--- src/rtl/issue_queue_pkg.sv ---
// rtl/issue_queue_pkg.sv - shared types and operand-usage helpers for the issue queue
package issue_queue_pkg;

    localparam int unsigned XLEN = 32;
    localparam int unsigned NREG = 32;
    localparam int unsigned RW   = $clog2(NREG);

    typedef enum logic [3:0] {
        ALU_ADD, ALU_SUB, ALU_AND, ALU_OR, ALU_XOR,
        ALU_SLL, ALU_SRL, ALU_SRA, ALU_SLT, ALU_SLTU
    } alu_op_e;

    typedef enum logic {UNIT_ALU, UNIT_LSU} issue_unit_e;

    typedef enum logic [1:0] {SEL_A_REG, SEL_A_PC, SEL_A_ZERO} op_a_sel_e;

    typedef enum logic {SEL_B_REG, SEL_B_IMM} op_b_sel_e;

    typedef struct packed {
        logic [RW-1:0]   rs1;
        logic [RW-1:0]   rs2;
        logic [RW-1:0]   rd;
        logic            we;
        issue_unit_e     unit;
        alu_op_e         alu_op;
        op_a_sel_e       sel_a;
        op_b_sel_e       sel_b;
        logic [XLEN-1:0] imm;
        logic [XLEN-1:0] pc;
    } issue_entry_t;

    // LSU ops always read rs1 as the base; ALU ops only when operand A is a register.
    function automatic logic reads_rs1(issue_entry_t e);
        return (e.unit == UNIT_LSU) || (e.sel_a == SEL_A_REG);
    endfunction

    // LSU stores (no register write) read rs2 as write data; ALU ops only for a register operand B.
    function automatic logic reads_rs2(issue_entry_t e);
        return (e.unit == UNIT_LSU) ? !e.we : (e.sel_b == SEL_B_REG);
    endfunction

endpackage

--- src/rtl/issue_scoreboard.sv ---
// rtl/issue_scoreboard.sv - pending-write bit per architectural register
module issue_scoreboard #(
    parameter  int unsigned NREG = 32,
    localparam int unsigned RW   = $clog2(NREG)
) (
    input  logic          clk_i,
    input  logic          rst_i,
    input  logic          set_valid_i,
    input  logic [RW-1:0] set_rd_i,
    input  logic          clr_valid_i,
    input  logic [RW-1:0] clr_rd_i,
    input  logic [RW-1:0] rs1_i,
    input  logic [RW-1:0] rs2_i,
    input  logic [RW-1:0] rd_i,
    output logic          rs1_busy_o,
    output logic          rs2_busy_o,
    output logic          rd_busy_o
);

    logic [NREG-1:0] busy_q;
    logic [NREG-1:0] busy_d;

    // Clear first so a same-cycle set of the same register wins; x0 is never busy.
    always_comb begin
        busy_d = busy_q;
        if (clr_valid_i) busy_d[clr_rd_i] = 1'b0;
        if (set_valid_i) busy_d[set_rd_i] = 1'b1;
        busy_d[0] = 1'b0;
    end

    // Scoreboard state register.
    always_ff @(posedge clk_i) begin
        if (rst_i) busy_q <= '0;
        else       busy_q <= busy_d;
    end

    assign rs1_busy_o = busy_q[rs1_i];
    assign rs2_busy_o = busy_q[rs2_i];
    assign rd_busy_o  = busy_q[rd_i];

endmodule

--- src/rtl/issue_queue.sv ---
// rtl/issue_queue.sv - in-order issue queue with scoreboard and ALU/LSU dispatch
module issue_queue
    import issue_queue_pkg::*;
#(
    parameter  int unsigned DEPTH = 4,
    localparam int unsigned PW    = $clog2(DEPTH),
    localparam int unsigned CW    = PW + 1
) (
    input  logic            clk_i,
    input  logic            rst_i,
    input  logic            flush_i,
    input  logic            dec_valid_i,
    output logic            dec_ready_o,
    input  issue_entry_t    dec_entry_i,
    output logic [RW-1:0]   rf_raddr_a_o,
    output logic [RW-1:0]   rf_raddr_b_o,
    input  logic [XLEN-1:0] rf_rdata_a_i,
    input  logic [XLEN-1:0] rf_rdata_b_i,
    output logic            alu_valid_o,
    input  logic            alu_ready_i,
    output alu_op_e         alu_op_o,
    output logic [XLEN-1:0] alu_operand_a_o,
    output logic [XLEN-1:0] alu_operand_b_o,
    output logic [RW-1:0]   alu_rd_o,
    output logic            lsu_valid_o,
    input  logic            lsu_ready_i,
    output logic            lsu_we_o,
    output logic [XLEN-1:0] lsu_base_o,
    output logic [XLEN-1:0] lsu_offset_o,
    output logic [XLEN-1:0] lsu_wdata_o,
    output logic [RW-1:0]   lsu_rd_o,
    input  logic            wb_valid_i,
    input  logic [RW-1:0]   wb_rd_i,
    output logic [CW-1:0]   count_o
);

    issue_entry_t  mem_q [DEPTH];
    logic [PW-1:0] wr_ptr_q, wr_ptr_d;
    logic [PW-1:0] rd_ptr_q, rd_ptr_d;
    logic [CW-1:0] count_q, count_d;

    issue_entry_t head;
    logic         empty, push, pop, head_ready;
    logic         rs1_busy, rs2_busy, rd_busy;

    assign empty       = (count_q == '0);
    assign dec_ready_o = (count_q != CW'(DEPTH));
    assign push        = dec_valid_i && dec_ready_o && !flush_i;
    assign head        = empty ? '0 : mem_q[rd_ptr_q];
    assign count_o     = count_q;

    assign rf_raddr_a_o = head.rs1;
    assign rf_raddr_b_o = head.rs2;

    issue_scoreboard #(.NREG(NREG)) u_sb (
        .clk_i       (clk_i),
        .rst_i       (rst_i),
        .set_valid_i (pop && head.we),
        .set_rd_i    (head.rd),
        .clr_valid_i (wb_valid_i),
        .clr_rd_i    (wb_rd_i),
        .rs1_i       (head.rs1),
        .rs2_i       (head.rs2),
        .rd_i        (head.rd),
        .rs1_busy_o  (rs1_busy),
        .rs2_busy_o  (rs2_busy),
        .rd_busy_o   (rd_busy)
    );

    assign head_ready = !empty
                     && !(reads_rs1(head) && rs1_busy)
                     && !(reads_rs2(head) && rs2_busy)
                     && !(head.we && rd_busy);

    assign alu_valid_o = head_ready && (head.unit == UNIT_ALU);
    assign lsu_valid_o = head_ready && (head.unit == UNIT_LSU);
    assign pop         = (alu_valid_o && alu_ready_i) || (lsu_valid_o && lsu_ready_i);

    // Operand resolution for the head; everything reads as zero while the queue is empty.
    always_comb begin
        alu_op_o        = ALU_ADD;
        alu_operand_a_o = '0;
        alu_operand_b_o = '0;
        alu_rd_o        = '0;
        lsu_we_o        = 1'b0;
        lsu_base_o      = '0;
        lsu_offset_o    = '0;
        lsu_wdata_o     = '0;
        lsu_rd_o        = '0;
        if (!empty) begin
            case (head.sel_a)
                SEL_A_REG: alu_operand_a_o = rf_rdata_a_i;
                SEL_A_PC:  alu_operand_a_o = head.pc;
                default:   alu_operand_a_o = '0;
            endcase
            alu_operand_b_o = (head.sel_b == SEL_B_IMM) ? head.imm : rf_rdata_b_i;
            alu_op_o        = head.alu_op;
            alu_rd_o        = head.rd;
            // An LSU op that writes no register is a store.
            lsu_we_o        = !head.we;
            lsu_base_o      = rf_rdata_a_i;
            lsu_offset_o    = head.imm;
            lsu_wdata_o     = rf_rdata_b_i;
            lsu_rd_o        = head.rd;
        end
    end

    // Pointer and occupancy next state; flush empties the queue and drops any push.
    always_comb begin
        wr_ptr_d = wr_ptr_q + PW'(push);
        rd_ptr_d = rd_ptr_q + PW'(pop);
        count_d  = count_q + CW'(push) - CW'(pop);
        if (flush_i) begin
            wr_ptr_d = '0;
            rd_ptr_d = '0;
            count_d  = '0;
        end
    end

    // Pointer and occupancy registers.
    always_ff @(posedge clk_i) begin
        if (rst_i) begin
            wr_ptr_q <= '0;
            rd_ptr_q <= '0;
            count_q  <= '0;
        end else begin
            wr_ptr_q <= wr_ptr_d;
            rd_ptr_q <= rd_ptr_d;
            count_q  <= count_d;
        end
    end

    // Entry storage; contents are only meaningful below count_q, so no reset.
    always_ff @(posedge clk_i) begin
        if (push) mem_q[wr_ptr_q] <= dec_entry_i;
    end

endmodule

--- config.mk ---
export PLATFORM = asap7
export DESIGN_NAME = issue_queue
export DESIGN_NICKNAME = d
export VERILOG_FILES = /design/src/rtl/issue_queue_pkg.sv /design/src/rtl/issue_scoreboard.sv /design/src/rtl/issue_queue.sv
export SDC_FILE = /design/constraint.sdc
export NUM_CORES = 1
export LEC_CHECK = 0
export BUFFER_PORTS_ARGS = -buffer_cell BUFx2_ASAP7_75t_R
export CAP_MARGIN = 20
export CORE_MARGIN = 1
export CORE_UTILIZATION = 58
export CORNER = TC
export CTS_CLUSTER_DIAMETER = 20
export DETAILED_ROUTE_END_ITERATION = 16
export PLACE_DENSITY = 0.82
export SLEW_MARGIN = 20
export SYNTH_ARGS = -nofsm -noshare
export SYNTH_HDL_FRONTEND = slang
export SYNTH_SLANG_ARGS = --single-unit
--- constraint.sdc ---
# times in ps, capacitances in fF
create_clock -name clk_i -period 690 [get_ports clk_i]
set_clock_uncertainty 10 [all_clocks]
set_input_delay 103.5 -clock clk_i [delete_from_list [all_inputs] [get_ports clk_i]]
set_output_delay 103.5 -clock clk_i [all_outputs]
set_load 1 [all_outputs]
==> out/results.tsv, run 1 <==
metric	value	unit
outcome	complete, no violations	
clk_path_buf_depth	3	
io_buffers	354	
clock_sinks	390	
die_area	610	um^2
place_area	319	um^2
async_reset_ff_share	0	%
critPathCaptureType	output pin	
antenna_cells	0	
finalCritPeriodShare	98.5	%
grt_pass1_vias	20900	
drcViolationCount	0	
power.leakage	314	nW
vias_per_cell	7.98	
overflow	0	
cts_hold_buffers	0	
maxSlewHeadroom	12.1	%
critPathSlowestCell	DFFHQNx3	
wl_per_cell	2.51	um
ctsRootBufferMaster	BUFx8	
cp.arrival	566	ps
hold_viol	0	
area_growth	10.5	%
cp-start-kind	flop	
hpwl	4.89	mm
fmax	1470	MHz
routed.top_layer	M6	
finalSetupViolCount	0	
nNetsFinal	2795	
syn_area	299	um^2
wl_m2	2.47	mm
cp_cell_sequence	BUFx6f > BUFx10 > NAND2x1 > OA211x2 > OR4x1 > AND3x1 > OR2x2 > OA31x2 > AO22x2 > AND2x2 > AND3x1 > BUFx2	
htreeDepth	1	
hold_class	input port to flop	
clk_latency	94	ps
layout_min_cycle_time	680	ps
grtUsageTotal	13.5	%
crit_type	flop to output pin	
place_congestion	0.602	
final_area	330	um^2
postSynthAreaPerCell	0.124	um^2
power.density	9790	mW/mm^2
cts_tree	done	
drtIter0Drc	723	
grt_pass1_wl	10.8	mm
yosys-top-cells-count	AO21x1, DFFHQNx1, NOR2x1	
crit_required	577	ps
synth_flop_cell	DFFHQNx1	
r2r_cells	17	
core-area	507	um^2
yosysMostFrequentCell	AO21x1	
dr_wl_m3	3.43	mm
grt_max_degree	135	
clkSlewWorstSetupHoldPaths	22	ps
via_count	22400	
path_max_fanout	57	
synth_fp_nets	2566	
ys_types	45	
whs	19.9	ps
num_rows	83	
die_w	24.7	um
drv_slew	0	
path_common_cell	AND3x1	
drive_gt1_share	32.9	%
route.antenna.remaining_nets	0	
cts_buffers	22	
yosysWarningCount	1	
holdPathStages	2	
maxCapViolCount	0	
wl_m4	833	um
postRouteWirelength	7.07	mm
yosysSeqAreaShare	38.1	%
worst_pin_slew	281	ps
ys_ff_latch	390	
synth_top_area_share	38.1	%
die_h	24.7	um
io_pins	355	
peakVddDrop	6.87	mV
critPathMaxStageDelay	85	ps
synthCells	2401	
initial_utilization	58.9	%
ys_top_cells_by_area	DFFHQNx1, AO21x1, NOR2x1	
first_pass_iters	4	
yosysTopAreaCell	DFFHQNx1	
-- through the flow --
| step | setup slack, ps | std cells | power (mW) | util (%) | TNS, ps |
|---|---|---|---|---|---|
| 5_1_grt | -3.96 | 2810 | 3.32 | 65.0 | -7.31 |
| 2_1_floorplan | 154 | 2401 | 2.39 | - | 0 |
| 4_1_cts | 0.527 | 2803 | 3.20 | 64.8 | 0 |
| 3_5_place_dp | 60.1 | 2763 | 2.69 | 62.8 | 0 |
| 3_3_place_gp | 68.0 | 2763 | 2.67 | 62.8 | 0 |
| 6_report | 10.2 | 2810 | 3.23 | 65.0 | 0 |
-- final timing paths --
kind / slack [ps] / to / start
setup / recovery: 10 / lsu_valid_o / rd_ptr_q[0]$_SDFF_PP0_
hold / removal: 20 / mem_q[2][6]$_DFFE_PP_ / dec_entry_i[6]
hold reg to reg: 59 / mem_q[0][52]$_DFFE_PP_ / mem_q[0][52]$_DFFE_PP_
setup reg to reg: 83 / count_o[2]$_SDFF_PP0_ / rd_ptr_q[0]$_SDFF_PP0_
-- cell type report --
cell class / count / area (um^2)
multi-input combinational: 1658 / 163
clock inverter: 5 / 0.744
clock buffer: 33 / 9.10
inverter: 155 / 6.93
fill: 2610 / 177
tap: 166 / 4.84
sequential: 390 / 114
timing repair buffer: 403 / 31.4
-- critical path, delay by kind of cell (launching register included) --
| kind | cells | cell delay (ps) |
|---|---|---|
| AND/OR/NAND/NOR | 6 | 159 |
| flip-flops | 1 | 85 |
| AO/OA/AOI/OAI | 3 | 101 |
| buffers and inverters | 3 | 98 |
-- cells by family (layout without fill, tap and decap cells) --
group           Yosys count  count (layout)  synth area share [%]
simple gates            795             795                  23.5
flops                   390             390                  38.1
compound gates          855             857                  30.7
xor+xnor                  5               5                 0.269
buf+inv                 355             596                  7.42
fa+ha+maj                 1               1                0.0684
-- layer usage --
layer  track usage [%]  up-vias
M1                   -     8667
M2                30.2    11900
M3                27.9     1566
M4                3.86      316
M5                3.57        4
M6                   0        0
M7                   0        -
-- placed cells by master, fill, tap and decap left out, types with 56 or more instances in the layout --
cell,n
NOR2x1,365
NAND2x1,103
INVx1,150
AO32x1,56
BUFx2,354
OA211x2,144
DFFHQNx1,388
AND2x2,138
OAI21x1,74
OR2x2,70
AO21x1,458
-- sequential cells by signal (all words and copies together) (netlist names) --
register	cells
mem_q	352
rd_ptr_q	2
wr_ptr_q	2
count_o	3
u_sb.busy_q	31
-- timing repair --
| item | in CTS | in global routing |
|---|---|---|
| setup buffers | 0 | 6 |
| gates resized for setup | 5 | 3 |
| setup endpoints to repair | 2 | 2 |
| cloned | 2 | 0 |
| pin swaps | 1 | 4 |
-- report_power, final --
part	switching (mW)	internal [mW]	total (mW)
combinational	0.802	0.801	1.60
clock	0.239	0.282	0.521
sequential	0.132	0.971	1.10
total	1.17	2.05	3.23
No activity file was read; power rests on OpenSTA's default activity.
==> inputs of run 2 (changes only) <==
RECOVER_POWER = 25   (was default)
==> run 2 against run 1 <==
Against the previous run: the run now ends with slew limit unresolved; clock power about the same; flip-flop and latch count stayed put; cell count unchanged; die area did not move.
==> out/results.tsv, run 2 (synthesis results as in run 1) <==
metric	value	unit	change
grtUsageTotal	13.5	%	unchanged
drtIter0Drc	681		-5.8%
place_area	319	um^2	unchanged
use_m4	3.86	%	unchanged
grt_pass1_wl	10.8	mm	unchanged
finalSetupViolCount	0		unchanged
multi_input_area	163	um^2	unchanged
route.antenna.remaining_nets	0		unchanged
num_rows	83		unchanged
largest_reg_flops	352		unchanged
clkSlewWorstSetupHoldPaths	25	ps	+3 ps
seq_area	114	um^2	unchanged
worst_pin_slew	335	ps	+53.3 ps
overflow	0		unchanged
cp.arrival	576	ps	+9 ps
final_area	329	um^2	-0.16%
ctsRootBufferMaster	BUFx8		
finalPower	3.23	mW	about the same
hold_class	input port to flop		
path_max_fanout	57		unchanged
final_util	64.9	%	-0.10 points
layout_commonest_cell	AO21x1		
area_growth	10.3	%	
clk_latency	94	ps	about the same
core-area	507	um^2	unchanged
cp-start-kind	flop		
drive_gt1_share	32.9	%	-0.038 points
failed_checks	slew limit		
nNetsFinal	2795		unchanged
critPathCaptureType	output pin		
fillers	2618		+0.31%
hold_viol	0		unchanged
m3_usage	27.9	%	unchanged
first_pass_iters	4		unchanged
drcViolationCount	0		unchanged
peakVddDrop	6.88	mV	+0.25%
vias_per_cell	7.98		about the same
htreeDepth	1		unchanged
grt_busiest_layer	M2		
top_register	mem_q		
io_buffers	354		unchanged
antenna_cells	0		unchanged
via_count	22400		-0.027%
hpwl	4.89	mm	unchanged
io_pins	355		unchanged
fmax	1450	MHz	-1.3%
power.density	9800	mW/mm^2	+0.13%
drv_slew	25		+25
postRouteWirelength	7.06	mm	about the same
maxCapViolCount	0		unchanged
die_area	610	um^2	unchanged
grt_pass1_vias	20900		unchanged
clock_sinks	390		unchanged
finalCritPeriodShare	99.9	%	+1.3 points
final_cell_mix	AO21x1, DFFHQNx1, BUFx2, NOR2x1, INVx1		
wl_per_cell	2.51	um	about the same
power.leakage	313	nW	-0.60%
maxSlewHeadroom	-4.55	%	-17 points
clk_path_buf_depth	3		unchanged
crit_type	flop to output pin		
layout_min_cycle_time	689	ps	+9.23 ps
setup_tns	0	ps	unchanged
grt_max_degree	135		unchanged
die_h	24.7	um	unchanged
cts_hold_buffers	0		unchanged
cts_buffers	22		unchanged
cts_tree	done		
initial_utilization	58.9	%	unchanged
outcome	finished, violations left		
die_w	24.7	um	unchanged
whs	18.4	ps	-1.53 ps
grt_use_m2	30.2	%	unchanged
crit_required	577	ps	about the same
place_congestion	0.602		unchanged
-- run 2: cell types whose count changed in the layout (fill, tap and decap cells not counted) --
cell    delta
BUFx6f     -2
BUFx2     +19
INVx1      +1
INVx2      -1
BUFx3     -16
BUFx10     -1
-- run 2: timing repair --
item	in CTS	in global routing
endpoints found under the hold margin	0	0
endpoints found under the setup margin	2	2
gates resized for setup	5	3
gates cloned	2	0
pin swaps	1	4
setup buffers	0	6
-- run 2: cell type report --
type | count | share of cell area (%)
Clock buffer | 33 | 2.76
Clock inverter | 5 | 0.226
Inverter | 155 | 2.10
Multi-Input combinational cell | 1658 | 49.5
Sequential cell | 390 | 34.5
Tap cell | 166 | 1.47
Timing Repair Buffer | 403 | 9.37
-- run 2: path summary, 6_finish.rpt --
kind                          startpoint                     end  slack (ps)  cells past startpoint
setup / recovery  rd_ptr_q[0]$_SDFF_PP0_             lsu_valid_o           1                     12
hold / removal            dec_entry_i[6]   mem_q[2][6]$_DFFE_PP_          18                      2
setup reg to reg  rd_ptr_q[0]$_SDFF_PP0_   count_o[2]$_SDFF_PP0_          77                     16
hold reg to reg   mem_q[0][52]$_DFFE_PP_  mem_q[0][52]$_DFFE_PP_          59                      2
-- run 2: through the flow --
| step | setup slack, ps | std cells |
|---|---|---|
| 2_1_floorplan | 154 | 2401 |
| 3_3_place_gp | 68.0 | 2763 |
| 3_5_place_dp | 60.1 | 2763 |
| 4_1_cts | 0.527 | 2803 |
| 5_1_grt | -3.96 | 2810 |
| 6_report | 0.979 | 2810 |
-- run 2: critical path, cell delays in order, from the launching register on --
cell and delay [ps]:
DFFHQNx3 85, BUFx6f 36, BUFx10 43, NAND2x1 30, OA211x2 34, OR4x1 19
AND3x1 35, OR2x2 25, OA31x2 31, AO22x2 37, AND2x2 29, AND3x1 24
BUFx2 19
-- run 2: power breakdown --
group	switching, mW	leakage, nW	total [mW]	internal, mW
Combinational	0.803	211	1.60	0.801
Clock	0.239	14.9	0.521	0.282
Sequential	0.132	86.4	1.10	0.971
Total	1.17	313	3.23	2.05
-- run 2: routing by layer --
metal  share of wire, %  wire (um)
M2                   35       2460
M6                0.071          5
M5                  4.7        329
M3                   49       3430
M4                   12        840
M7                    0          0
==> inputs of run 3 (changes only) <==
ABC_AREA = 1   (was default)
CORE_UTILIZATION = 59   (was 58)
GPL_ROUTABILITY_DRIVEN = 1   (was default)
PLACE_DENSITY = 0.83   (was 0.82)
==> run 3 against run 2 <==
Against the previous run: the run ends with capacitance limit, slew limit unresolved; synthesized cell count rose by 9.2%; setup slack improved by 12 ps; final area rose by 6.0%; critical path depth rose by 3; die area rose by 4.4%; sequential share of layout area fell by 2.0 points; clock-buffer cell count fell by 5; area after synthesis rose by 6.6%; non-clock buffer count rose by 13; core utilization rose by 0.71 points; clock power barely moved; routed wire length rose by 1.2%.
==> out/results.tsv, run 3 <==
metric	value	unit	change
outcome	finished, violations left		
failed_checks	capacitance limit, slew limit		
maxSlewHeadroom	-55.7	%	-51 points
finalCritPeriodShare	98.1	%	-1.8 points
cp-start-kind	flop		
htreeDepth	1		unchanged
synth_fp_nets	2788		+8.7%
clkSlewWorstSetupHoldPaths	20	ps	-5 ps
preCtsSetupSlack	62.2	ps	+2.11 ps
synthCells	2623		+9.2%
rsz0062_at_grt	false		
grt_pass1_wl	11.1	mm	+2.2%
synth_flop_cell	DFFHQNx1		
cp.arrival	563	ps	-12 ps
place_area	336	um^2	+5.6%
clock_sinks	390		unchanged
vias_per_cell	7.72		-3.2%
yosysTopAreaCell	DFFHQNx1		
layout_commonest_cell	AO21x1		
first_pass_iters	6		+2
worst_pin_slew	498	ps	+164 ps
final_area	349	um^2	+6.0%
die_area	637	um^2	+4.4%
hold_viol	0		unchanged
setup_ws	13.2	ps	+12.2 ps
fmax	1480	MHz	+1.8%
cp_cell_sequence	BUFx12f > NAND2x1 > NAND2x1 > AOI21x1 > BUFx3 > INVx2 > AOI21x1 > NOR2x1 > NAND2x1 > AOI21x1 > AOI21x1 > NAND2x1 > NAND3x1 > INVx1 > BUFx2		
grtUsageTotal	13.1	%	-0.40 points
die_h	25.2	um	+2.2%
initial_utilization	59.9	%	+0.99 points
yosysSeqAreaShare	35.7	%	-2.4 points
clk_latency	97	ps	+3 ps
r2r_start	count_o[1]$_SDFF_PP0_		
path_max_fanout	72		+26%
fillers	2656		+1.5%
layout_min_cycle_time	677	ps	-12.2 ps
holdPathStages	2		unchanged
setup_tns	0	ps	unchanged
io_pins	355		unchanged
top_register	mem_q		
finalSetupViolCount	0		unchanged
num_rows	85		+2.4%
yosys-top-cells-count	AO21x1, DFFHQNx1, NOR2x1		
wl_m2	2.58	mm	+4.9%
overflow	0		unchanged
largest_reg_flops	352		unchanged
route.antenna.remaining_nets	0		unchanged
wl_per_cell	2.35	um	-6.6%
nNetsFinal	3026		+8.3%
critPathSlowestCell	DFFHQNx3		
hold_class	input port to flop		
core-area	532	um^2	+4.9%
ys_types	32		-29%
ys_ff_latch	390		unchanged
area_growth	9.64	%	
yosysMostFrequentCell	AO21x1		
finalPower	1.96	mW	-39%
r2r_cells	9		-7
grt_pass1_vias	22000		+5.3%
place_congestion	0.612		+1.8%
final_cell_mix	AO21x1, DFFHQNx1, BUFx2, NOR2x1, NAND2x1		
cts_buffers	22		unchanged
io_buffers	354		unchanged
cp-startpoint	rd_ptr_q[0]$_SDFF_PP0_		
wl_m4	827	um	-1.5%
postSynthAreaPerCell	0.121	um^2	-2.4%
power.leakage	337	nW	+7.8%
drtIter0Drc	471		-31%
maxCapViolCount	1		+1
dr_wl_m3	3.45	mm	+0.67%
antenna_cells	0		unchanged
cts_tree	done		
postRouteWirelength	7.15	mm	+1.2%
peakVddDrop	2.21	mV	-68%
synth_top_area_share	35.7	%	-2.4 points
crit_type	flop to output pin		
drcViolationCount	0		unchanged
min-delay-start	dec_entry_i[25]		
syn_area	318	um^2	+6.6%
hpwl	4.85	mm	-1.0%
yosysWarningCount	1		unchanged
die_w	25.2	um	+2.2%
critPathCaptureType	output pin		
drive_gt1_share	30.2	%	-2.7 points
drv_slew	267		+970%
critPathMaxStageDelay	86	ps	+2 ps
clk_path_buf_depth	3		unchanged
crit_required	577	ps	about the same
async_reset_ff_share	0	%	unchanged
via_count	23500		+5.0%
ys_top_cells_by_area	DFFHQNx1, AO21x1, NOR2x1		
final_util	65.7	%	+0.71 points
ctsRootBufferMaster	BUFx8		
grt_max_degree	121		-10%
power.density	5610	mW/mm^2	-43%
## run 3: cell types whose count changed after synthesis, sizes merged, moves of 20 or more
cell,previous run,this run
OA211,142,14
OR3,47,4
AO21,459,391
AOI21,19,171
NAND2,106,370
OR2,71,0
AO32,56,36
AND2,138,95
OA21,25,248
OAI21,74,97
AOI211,26,1
## run 3: per-stage QoR
stage / instances / hold slack, ps
after floorplan: 2623 / 53.4
after CTS: 3028 / 17.7
after global placement: 2986 / 54.4
after global routing: 3047 / 15.6
after detailed placement: 2986 / 54.6
final: 3047 / 21.0
## run 3: final cells by class
class                           instances  area (um^2)  area share, %
Clock inverter                         12         2.51          0.718
Inverter                              172         7.98           2.28
Tap cell                              170         4.96           1.42
Sequential cell                       390          114           32.6
Clock buffer                           28         8.09           2.32
Timing Repair Buffer                  416         32.1           9.21
Multi-Input combinational cell       1859          180           51.5
## run 3: path summary, 6_finish.rpt
kind                                          endpoint  slack (ps)
worst max register to register  mem_q[0][69]$_DFFE_PP_          55
worst min register to register  mem_q[3][30]$_DFFE_PP_          55
worst max-delay path                       lsu_valid_o          13
worst min-delay path            mem_q[2][25]$_DFFE_PP_          21
## run 3: worst max-delay path, delay by kind of cell, from the launching register on
| kind | cells | cell delay, ps |
|---|---|---|
| flip-flops | 1 | 86 |
| AND/OR/NAND/NOR | 6 | 135 |
| buffers and inverters | 5 | 145 |
| AO/OA/AOI/OAI | 4 | 73 |
## run 3: report_power, final
group / internal, mW / leakage (nW) / switching, mW / total [mW]
logic: 0.266 / 236 / 0.278 / 0.544
clock network: 0.263 / 14.7 / 0.257 / 0.520
registers: 0.820 / 86.6 / 0.0731 / 0.893
## run 3: timing repair
action / CTS / global route
pin swaps: 1 / 6
hold buffers: 0 / 0
resized for setup: 2 / 4
endpoints found under the setup margin: 21 / 21
setup buffers: 2 / 17
## run 3: logic make-up (layout without fill, tap and decap cells)
logic type,Yosys count,in the layout,synth area share (%)
buf+inv,374,628,7.89
xor+xnor,2,2,0.101
compound gates,962,962,30.6
flops,390,390,35.7
fa+ha+maj,1,1,0.0641
simple gates,894,894,25.6
## run 3: per-layer routing
layer	GRT usage, %	share of wire, %	vias to the layer above
M3	26.5	48	1492
M5	3.27	4.1	2
M4	3.80	12	257
M1	-	-	9109
M6	0	0	0
M2	30.0	36	12700
M7	0	0	-
